`config.mk`:
```
export PLATFORM = ihp-sg13g2
export DESIGN_NAME = reg_file_bypass
export DESIGN_NICKNAME = d
export VERILOG_FILES = /design/src/rtl/reg_file_bypass.sv
export SDC_FILE = /design/constraint.sdc
export NUM_CORES = 1
export LEC_CHECK = 0
export BUFFER_PORTS_ARGS = -buffer_cell sg13g2_buf_2
export CORE_AREA = 18 18 244 247
export CTS_CLUSTER_DIAMETER = 30
export CTS_CLUSTER_SIZE = 4
export DETAILED_ROUTE_END_ITERATION = 12
export DIE_AREA = 0 0 262 265
export PLACE_DENSITY = 0.68
export SLEW_MARGIN = 15
export SYNTH_ARGS = -nofsm -noshare
export SYNTH_HDL_FRONTEND = slang
export SYNTH_SLANG_ARGS = --single-unit
export TNS_END_PERCENT = 20
```
`constraint.sdc`:
```
create_clock -name clk -period 14.5 [get_ports clk]
set_input_delay 3.625 -clock clk [delete_from_list [all_inputs] [get_ports clk]]
set_output_delay 3.625 -clock clk [all_outputs]
set_load 0.03 [all_outputs]
```
`src/rtl/reg_file_bypass.sv`:
```
// -----------------------------------------------------------------------------
// reg_file_bypass
//   Architectural register file for the 16-bit WISC datapath.
//   16 general registers, two asynchronous read ports and one synchronous
//   write port. A write presented in WB is forwarded to the read ports in the
//   same cycle, so ID sees it without waiting for the clock edge.
//   R0 is hard-wired to zero and is not backed by flops.
//
// Ports
//   clk       in   1       clock, state updates on rising edge
//   rst       in   1       asynchronous active-high reset (clears registers)
//   SrcReg1   in   ADDR_W  read port 1 register index
//   SrcReg2   in   ADDR_W  read port 2 register index
//   DstReg    in   ADDR_W  write port register index
//   WriteReg  in   1       write enable for DstReg/DstData
//   DstData   in   DATA_W  write data (stored verbatim)
//   SrcData1  out  DATA_W  read port 1 data (combinational)
//   SrcData2  out  DATA_W  read port 2 data (combinational)
// -----------------------------------------------------------------------------
module reg_file_bypass #(
  parameter int DATA_W = 16,
  parameter int ADDR_W = 4
) (
  input  logic              clk,
  input  logic              rst,
  input  logic [ADDR_W-1:0] SrcReg1,
  input  logic [ADDR_W-1:0] SrcReg2,
  input  logic [ADDR_W-1:0] DstReg,
  input  logic              WriteReg,
  input  logic [DATA_W-1:0] DstData,
  output logic [DATA_W-1:0] SrcData1,
  output logic [DATA_W-1:0] SrcData2
);

  localparam int NUM_REGS = 2 ** ADDR_W;

  // Register storage; index 0 has no flops because R0 always reads zero.
  logic [DATA_W-1:0]   mem_r [1:NUM_REGS-1];

  logic [NUM_REGS-1:0] wr_dec_s;
  logic [NUM_REGS-1:0] rd1_dec_s;
  logic [NUM_REGS-1:0] rd2_dec_s;
  logic [DATA_W-1:0]   rd1_mem_s;
  logic [DATA_W-1:0]   rd2_mem_s;
  logic                hit1_s;
  logic                hit2_s;

  // One-hot write decoder gated by WriteReg; bit 0 is never set so R0 writes vanish.
  always_comb begin
    wr_dec_s = {NUM_REGS{1'b0}};
    for (int i = 1; i < NUM_REGS; i++) begin
      if (WriteReg && (DstReg == ADDR_W'(i))) begin
        wr_dec_s[i] = 1'b1;
      end else begin
        wr_dec_s[i] = 1'b0;
      end
    end
  end

  // One-hot read decoders, one per port.
  always_comb begin
    rd1_dec_s = {NUM_REGS{1'b0}};
    rd2_dec_s = {NUM_REGS{1'b0}};
    for (int i = 0; i < NUM_REGS; i++) begin
      rd1_dec_s[i] = (SrcReg1 == ADDR_W'(i));
      rd2_dec_s[i] = (SrcReg2 == ADDR_W'(i));
    end
  end

  // Per-register flops: async clear, load on a decoded write.
  always_ff @(posedge clk or posedge rst) begin
    if (rst) begin
      for (int i = 1; i < NUM_REGS; i++) begin
        mem_r[i] <= {DATA_W{1'b0}};
      end
    end else begin
      for (int i = 1; i < NUM_REGS; i++) begin
        if (wr_dec_s[i]) begin
          mem_r[i] <= DstData;
        end
      end
    end
  end

  // AND-OR read muxes driven by the one-hot decoders; bit 0 contributes nothing.
  always_comb begin
    rd1_mem_s = {DATA_W{1'b0}};
    rd2_mem_s = {DATA_W{1'b0}};
    for (int i = 1; i < NUM_REGS; i++) begin
      rd1_mem_s = rd1_mem_s | (mem_r[i] & {DATA_W{rd1_dec_s[i]}});
      rd2_mem_s = rd2_mem_s | (mem_r[i] & {DATA_W{rd2_dec_s[i]}});
    end
  end

  // Bypass hit: the write decoder already excludes R0 and disabled writes.
  always_comb begin
    hit1_s = |(rd1_dec_s & wr_dec_s);
    hit2_s = |(rd2_dec_s & wr_dec_s);
  end

  // Port 1 output select: reset, R0, bypass, then stored value.
  always_comb begin
    if (rst) begin
      SrcData1 = {DATA_W{1'b0}};
    end else if (rd1_dec_s[0]) begin
      SrcData1 = {DATA_W{1'b0}};
    end else if (hit1_s) begin
      SrcData1 = DstData;
    end else begin
      SrcData1 = rd1_mem_s;
    end
  end

  // Port 2 output select: reset, R0, bypass, then stored value.
  always_comb begin
    if (rst) begin
      SrcData2 = {DATA_W{1'b0}};
    end else if (rd2_dec_s[0]) begin
      SrcData2 = {DATA_W{1'b0}};
    end else if (hit2_s) begin
      SrcData2 = DstData;
    end else begin
      SrcData2 = rd2_mem_s;
    end
  end

endmodule

```
==> results of run 1 <==
-- cells in the final DEF (no fill, tap or decap), types with 13 or more instances in the layout --
cell type and instances:
a21oi_1 49, a221oi_1 16, a22oi_1 158, and2_1 32
and4_1 25, buf_1 188, buf_16 96, buf_2 62
dfrbpq_1 240, inv_1 49, mux2_1 285, nand2_1 62
nand2b_1 20, nand3_1 69, nand3b_1 27, nand4_1 13
nor2_1 43, nor2b_1 40, nor3_1 14, o21ai_1 54
-- per-stage QoR --
stage	util (%)	setup WS [ps]	power (uW)	std cells	hold WS, ps
2_1_floorplan	-	3010	1350	1372	290
3_3_place_gp	49.9	4960	1430	1460	316
3_5_place_dp	49.9	4930	1430	1460	318
4_1_cts	58.9	4910	2730	1592	327
5_1_grt	58.9	4740	2800	1592	339
6_report	58.9	4810	2740	1592	330
-- worst max-delay path, cell delays in order --
cell and delay (ps):
buf_2 120, buf_1 170, nor2b_1 130, and2_1 260, a22oi_1 150, nand4_1 250, nor2_1 860, mux2_1 360
buf_2 140
-- layout make-up --
type	instances	area [sq um]	share of cell area, %
flip-flops and latches	240	11800	39.0
clock buffers	97	4380	14.5
inverters	26	142	0.470
repair buffers	250	1930	6.40
multi-input cells	944	11700	38.9
clock inverters	35	212	0.705
-- worst min-delay path by stage --
| stage | start | endpoint | slack, ps | cells past startpoint |
|---|---|---|---|---|
| 6_report | mem_r[172] | mem_r[172] | 330 | 2 |
| 3_3_place_gp | mem_r[214] | mem_r[214] | 320 | 2 |
| 3_5_place_dp | mem_r[35] | mem_r[35] | 320 | 2 |
| 4_1_cts | mem_r[35] | mem_r[35] | 330 | 2 |
| 5_1_grt | mem_r[175] | mem_r[175] | 340 | 1 |
| 2_1_floorplan | mem_r[106] | mem_r[106] | 290 | 2 |
-- cells by family (layout without fill, tap and decap cells) --
group           Yosys count  in the layout
compound gates          283            283
xor+xnor                  1              1
buf+inv                 188            408
flops                   240            240
mux                     285            285
simple gates            375            375
-- metal layers --
layer,routed length (microns),share of wire (%)
Metal5,416,0.56
Metal4,10200,14
Metal3,32500,43
Metal2,31600,42
-- power by group --
part / switching (uW) / internal [uW]
clock network: 329 / 970
registers: 97.5 / 1090
logic: 122 / 129
==> flow_summary.ini, run 1 <==
[power]
cellPowerDensity_nw_per_um2 = 91.0
vdd_drop_max_mv = 1.28
leakagePower_uw = 1.57

[logic_synthesis]
synth_common_cells = 285 x mux2_1, 240 x dfrbpq_1, 158 x a22oi_1, 83 x buf_1, 69 x nand3_1
synthCells = 1372
synth-compound-area-share_pct = 11.7
synth_comb_area_leader = multiplexers
synth-xor-area-share_pct = 0.0577
synthesis.area_sq_um = 25200
ys_seq_elements = 240
synth.distinct_cells = 32
avgSynthCellArea_sq_um = 18.4
ys_seq_area_share_pct = 46.7
syn_nets = 1403
yosys.area_share.simple_pct = 14.1
yosys.area.top_type = dfrbpq_1
ys.flop_type = dfrbpq_1
synth_most_common_cell = mux2_1
synthTopCellsByArea = dfrbpq_1 47%, mux2_1 21%, a22oi_1 6.8%, nand3_1 2.5%, buf_1 2.4%
yosysTopAreaCellShare_pct = 46.7
ys_warn_count = 1
synth_mux_area_share_pct = 20.5

[global_route]
grt_pass1_vias = 12400
metal2_usage_pct = 33.0
grt.total_usage_pct = 14.0
use_metal3_pct = 21.7
globalRoute.totalOverflow = 0
antenna_found_initial = 0
metal4_usage_pct = 2.59
grt_max_degree = 17
grt_pass1_wl_microns = 106000
grt.busiest_layer = Metal2

[final_layout]
fill_cells = 2540
diodes = 0
area_growth_pct = 19.6
largest_reg_flops = 240
nNetsFinal = 1584
largest_register = mem_r
finish.instance_area_sq_um = 30100
drive_above_1_share_pct = 11.2
top_regs = mem_r x240

[floorplanning]
ios = 63
coreArea_sq_um = 51200
tap_cells = 0
start_util_pct = 49.2
fp.dieW_microns = 262
rows = 60
die_y_microns = 265
die-area_sq_um = 69400

[detailed_routing]
wl_per_cell_microns = 46.9
drc = 0
dr.pass1.iters = 5
ant_nets = 0
vias = 12900
drt_wl_total_microns = 74700
dr.first_iter.drc_count = 1584
viasPerCell = 8.12

[setup_path]
crit_path_end_kind = output port
cp-start-kind = primary input
cp.required_ps = 10880
reg2reg_slack_ps = 13950
crit_arrival_ps = 6070
r2r_cells = 1
r2r_end = mem_r[85]
worst-path-max-fanout = 8
crit_start = SrcReg2[3]
crit_end = SrcData2[8]
critPathKind = primary input to output port
rr_startpoint = mem_r[85]

[hold_path]
hp-class = flip-flop to flip-flop

[run_status]
outcome = finished, violations left
violations = max-fanout violations

[placed_design]
placed_area_sq_um = 25500
gp_congestion = 0.584
hpwl_microns = 54300
io_buffers = 62

[clocking]
holdBufCountCts = 0
cts_setup_buffers = 0
cts_made_buffers = 91
cts_resized = 0
clk_latency_ps = 390
clkTransAtPathRegs_ps = 20
cts_max_level = 4
cts.sinks = 240
cts_tree = done
clk_path_buf_depth = 3
cts_root_buffer = buf_8

[timing]
clock_skew_ps = 0
drv_slew = 0
setup_tns_ps = 0
max-slew-margin-rel_pct = 52.4
fmax_mhz = 103
finalHoldViolCount = 0
drv_fanout = 1
worstMarginPinSlew_ps = 1190
min_period_ps = 9690
setup_viol = 0
finalCritPeriodShare_pct = 66.8
rsz0062_at_grt = no

[run]
cap_violations = 0
(Power assumes the default switching activity.)
==> run 2, diff against run 1 <==
--- a/config.mk
+++ b/config.mk
@@ -5,12 +5,13 @@
 export SDC_FILE = /design/constraint.sdc
 export NUM_CORES = 1
 export LEC_CHECK = 0
+export ABC_AREA = 1
 export BUFFER_PORTS_ARGS = -buffer_cell sg13g2_buf_2
-export CORE_AREA = 18 18 244 247
+export CORE_AREA = 18 18 253 256
 export CTS_CLUSTER_DIAMETER = 30
 export CTS_CLUSTER_SIZE = 4
 export DETAILED_ROUTE_END_ITERATION = 12
-export DIE_AREA = 0 0 262 265
+export DIE_AREA = 0 0 271 274
 export PLACE_DENSITY = 0.68
 export SLEW_MARGIN = 15
 export SYNTH_ARGS = -nofsm -noshare
==> constraint.sdc (replaced) <==
create_clock -name clk -period 9.6 [get_ports clk]
set_input_delay 2.4 -clock clk [delete_from_list [all_inputs] [get_ports clk]]
set_output_delay 2.4 -clock clk [all_outputs]
set_load 0.03 [all_outputs]
==> flow_summary.ini, run 2 <==
[global_route]
grt_max_degree = 17
grt.total_usage_pct = 14.1
antenna_found_initial = 0
globalRoute.totalOverflow = 0
grt_pass1_wl_microns = 117000
grt_pass1_vias = 14500

[placed_design]
place_ws_ps = 2850
hpwl_microns = 61500
gp_congestion = 0.586
io_buffers = 62

[clocking]
clk_latency_ps = 400
holdBufCountCts = 0
cts_root_buffer = buf_8
cts_setup_buffers = 0
cts_tree = done
cts_max_level = 4
clk_path_buf_depth = 3
cts.sinks = 240
cts_made_buffers = 89
cts_resized = 0
clkTransAtPathRegs_ps = 20

[final_layout]
drive_above_1_share_pct = 16.3
diodes = 0
area_growth_pct = 15.8
top_regs = mem_r x240
fill_cells = 3044
final_common_cell = nand2_1
largest_register = mem_r
nNetsFinal = 2244
layout_common_cells = 517 x nand2_1, 370 x o21ai_1, 242 x nor2_1
largest_reg_flops = 240

[hold_path]
hold_depth = 2
hp-class = flip-flop to flip-flop
min_from = mem_r[34]
worstHoldEndpoint = mem_r[34]

[logic_synthesis]
yosys.area.top_type = dfrbpq_1
ys_seq_elements = 240
ys_warn_count = 1
syn_nets = 2085
synthCells = 2054
synth.distinct_cells = 21
yosysTopAreaCellShare_pct = 43.2
ys.flop_type = dfrbpq_1
synth_most_common_cell = nand2_1
synthesis.area_sq_um = 27200
synth_common_cells = 517 x nand2_1, 370 x o21ai_1, 242 x nor2_1, 240 x dfrbpq_1, 167 x inv_1
avgSynthCellArea_sq_um = 13.2
synthTopCellsByArea = dfrbpq_1 43%, nand2_1 14%, o21ai_1 12%, nor2_1 6.5%, nand2_2 3.7%
ys_seq_area_share_pct = 43.2

[floorplanning]
ios = 63
rows = 62
tap_cells = 0
fp.dieW_microns = 271
die_y_microns = 274
die-area_sq_um = 74300
start_util_pct = 49.4
coreArea_sq_um = 55000

[setup_path]
critPathKind = primary input to output port
cp.required_ps = 7200
reg2reg_slack_ps = 9050
crit_arrival_ps = 4420
rr_startpoint = mem_r[83]
r2r_cells = 2
crit_path_end_kind = output port
r2r_end = mem_r[83]
worst-path-max-fanout = 8
cp-start-kind = primary input

[timing]
finalHoldViolCount = 0
worstMarginPinSlew_ps = 789
fmax_mhz = 147
drv_slew = 0
setup_tns_ps = 0
setup_viol = 0
drv_fanout = 1
min_period_ps = 6820
fin_ws_ps = 2780
max-slew-margin-rel_pct = 68.5
finalCritPeriodShare_pct = 71.0
clock_skew_ps = 0
rsz0062_at_grt = no

[power]
vdd_drop_max_mv = 9.81
internal_power_uw = 3240
seqPwrFrac_pct = 42.3
power_switching_uw = 860
leakagePower_uw = 1.70
power_frac_clock_pct = 48.1
cellPowerDensity_nw_per_um2 = 130
p_comb_share_pct = 9.6
swShare_pct = 21.0

[detailed_routing]
dr.pass1.iters = 5
dr.first_iter.drc_count = 1591
vias = 15400
drt_wl_total_microns = 81500
viasPerCell = 6.85
wl_per_cell_microns = 36.2
drc = 0
ant_nets = 0

[run_status]
outcome = finished, violations left
violations = max-fanout violations

[run]
cap_violations = 0
[run 2: worst max path at each step]
stage	start	slack (ps)	end
2_1_floorplan	rst	3350	SrcData1[3]
5_1_grt	DstReg[1]	2650	SrcData2[7]
3_5_place_dp	DstReg[1]	2850	SrcData2[2]
3_3_place_gp	SrcReg2[3]	2910	SrcData2[5]
6_report	DstReg[1]	2780	SrcData2[7]
4_1_cts	DstReg[1]	2830	SrcData2[2]
[run 2: power by group through the flow]
stage	logic, uW	registers (uW)	clock network, uW
after global routing	431	1740	2010
after detailed placement	382	1730	0
final	395	1730	1970
after CTS	386	1730	1960
after global placement	374	1730	0
after floorplan	281	1690	0
[run 2: cell families after synthesis]
| kind of cell | synth area share [%] |
|---|---|
| flip-flops | 43.2 |
| AND/OR/NAND/NOR | 30.3 |
| AO/OA/AOI/OAI | 14.7 |
| buffers and inverters | 11.7 |
[run 2: area by class of cell]
type	instances	area (sq um)	share of cell area, %
Clock buffer	97	4380	13.9
Clock inverter	30	196	0.622
Inverter	197	1160	3.67
Multi-Input combinational cell	1457	12200	38.9
Sequential cell	240	11800	37.3
Timing Repair Buffer	228	1770	5.61
[run 2: worst max-delay path: stages]
cell and delay [ps]:
buf_2 110, inv_4 50, nor2b_2 120, nand2_2 70, buf_1 220, buf_1 250
nor2_1 80, nor2_1 80, nand2_1 70, nor2_1 90, nand2_2 130, buf_1 230
buf_1 210, nand2_1 60, nand2_1 50, nor2b_1 70, buf_2 130
[run 2: layer usage]
metal   wire length, microns  up-vias  GRT usage, %
Metal1                     -     6998             -
Metal2                 33300     7223          31.8
Metal3                 37700     1127          23.9
Metal4                  9790       66          1.69
Metal5                   700        -        0.0836
[run 2: per-stage QoR]
step                total power (uW)  cells  hold WS (ps)  utilization [%]  area (sq um)
floorplan                       1970   2054           267                -         27200
global placement                2100   2122           277             48.9         26900
detailed placement              2110   2122           282             48.9         26900
CTS                             4070   2249           288             57.3         31500
global route                    4190   2249           304             57.3         31500
finish                          4100   2249           287             57.3         31500
==> run 3, diff against run 2 <==
==> constraint.sdc (replaced) <==
create_clock -name clk -period 6.4 [get_ports clk]
set_input_delay 1.6 -clock clk [delete_from_list [all_inputs] [get_ports clk]]
set_output_delay 1.6 -clock clk [all_outputs]
set_load 0.03 [all_outputs]
==> flow_summary.ini, run 3 (synthesis results as in run 2) <==
[run_status]
outcome = finished, violations left
violations = max-fanout violations

[final_layout]
layout_common_cells = 517 x nand2_1, 370 x o21ai_1, 242 x nor2_1
largest_reg_flops = 240
final_common_cell = nand2_1
diodes = 0
area_growth_pct = 16.1
largest_register = mem_r
top_regs = mem_r x240
finish.instance_area_sq_um = 31600
fin_cells = 2260
nNetsFinal = 2253
drive_above_1_share_pct = 16.1

[placed_design]
dp_cells = 2130
place_ws_ps = 1380
placed_area_sq_um = 27000
hpwl_microns = 61500
gp_congestion = 0.590
io_buffers = 62

[clocking]
cts_tree = done
clk_path_buf_depth = 3
cts_setup_buffers = 0
cts.sinks = 240
cts_resized = 0
cts_made_buffers = 90
clkTransAtPathRegs_ps = 20
cts_max_level = 4
cts_root_buffer = buf_8
clk_latency_ps = 390
holdBufCountCts = 0

[detailed_routing]
metal4_length_microns = 11300
dr.pass1.iters = 5
vias = 15600
ant_nets = 0
top_layer = Metal5
viasPerCell = 6.91
dr.first_iter.drc_count = 1518
wl_per_cell_microns = 36.4
drc = 0
metal2_length_microns = 32500
route.metal3.wl_microns = 37100
drt_wl_total_microns = 82300

[global_route]
antenna_found_initial = 0
grt_max_degree = 17
grt_pass1_wl_microns = 117000
globalRoute.totalOverflow = 0
grt_pass1_vias = 14500
grt.total_usage_pct = 14.2

[setup_path]
critPathKind = primary input to output port
rr_startpoint = mem_r[71]
worst-path-max-fanout = 8
cp.required_ps = 4800
r2r_cells = 2
crit_path_end_kind = output port
crit_arrival_ps = 3490
r2r_end = mem_r[71]
cp-start-kind = primary input
reg2reg_slack_ps = 5870

[power]
vdd_drop_max_mv = 2.73
cellPowerDensity_nw_per_um2 = 194
finalPower_uw = 6140
leakagePower_uw = 1.69

[timing]
setup_viol = 0
drv_fanout = 1
finalCritPeriodShare_pct = 79.5
worstMarginPinSlew_ps = 575
finalHoldViolCount = 0
min_period_ps = 5090
rsz0062_at_grt = no
max-slew-margin-rel_pct = 77.1
clock_skew_ps = 0
setup_tns_ps = 0
fin_ws_ps = 1310
fmax_mhz = 196
drv_slew = 0

[hold_path]
hold_depth = 2
hp-class = flip-flop to flip-flop
worstHoldEndpoint = mem_r[33]
min_from = mem_r[33]

[run]
cap_violations = 0

[floorplanning]
ios = 63
rows = 62
fp.dieW_microns = 271
tap_cells = 0
die-area_sq_um = 74300
start_util_pct = 49.4
die_y_microns = 274
coreArea_sq_um = 55000
==> run 3: area by class of cell <==
type | instances | area [sq um]
clock inverters | 33 | 205
fillers | 3031 | 23400
multi-input cells | 1457 | 12200
flip-flops and latches | 240 | 11800
inverters | 197 | 1160
repair buffers | 236 | 1830
clock buffers | 97 | 4380
==> run 3: layer usage <==
layer / GRT usage (%) / vias to the layer above
Metal5: 0.223 / -
Metal1: - / 7018
Metal2: 31.4 / 7266
Metal4: 2.39 / 125
Metal3: 23.8 / 1209
==> run 3: stage by stage <==
| stage | hold WS (ps) | util, % |
|---|---|---|
| floorplan | 267 | - |
| global placement | 278 | 49.0 |
| detailed placement | 282 | 49.0 |
| CTS | 289 | 57.4 |
| global route | 303 | 57.4 |
| finish | 287 | 57.4 |
==> run 3: power breakdown <==
part / total, uW / internal (uW) / switching, uW
combinational: 594 / 211 / 382
clock: 2940 / 2200 / 745
sequential: 2600 / 2440 / 153
total: 6140 / 4850 / 1280
==> run 3: worst max-delay path by stage <==
stage | to | cells past startpoint | slack [ps] | startpoint
6_report | SrcData2[5] | 14 | 1310 | DstReg[2]
5_1_grt | SrcData2[5] | 14 | 1160 | DstReg[2]
4_1_cts | SrcData2[5] | 14 | 1370 | DstReg[2]
3_5_place_dp | SrcData2[5] | 14 | 1380 | DstReg[2]
3_3_place_gp | SrcData2[1] | 14 | 1450 | DstReg[2]
2_1_floorplan | SrcData1[3] | 4 | 1750 | rst
==> run 3: critical path: stages <==
cell and delay (ps):
buf_2 80, inv_2 40, nor2_1 300, nand2_2 250, buf_1 220, o21ai_1 130
nor2_1 60, nand2_1 50, nor2_2 90, buf_1 210, buf_1 190, nand2_1 60
nor2b_1 100, buf_2 120
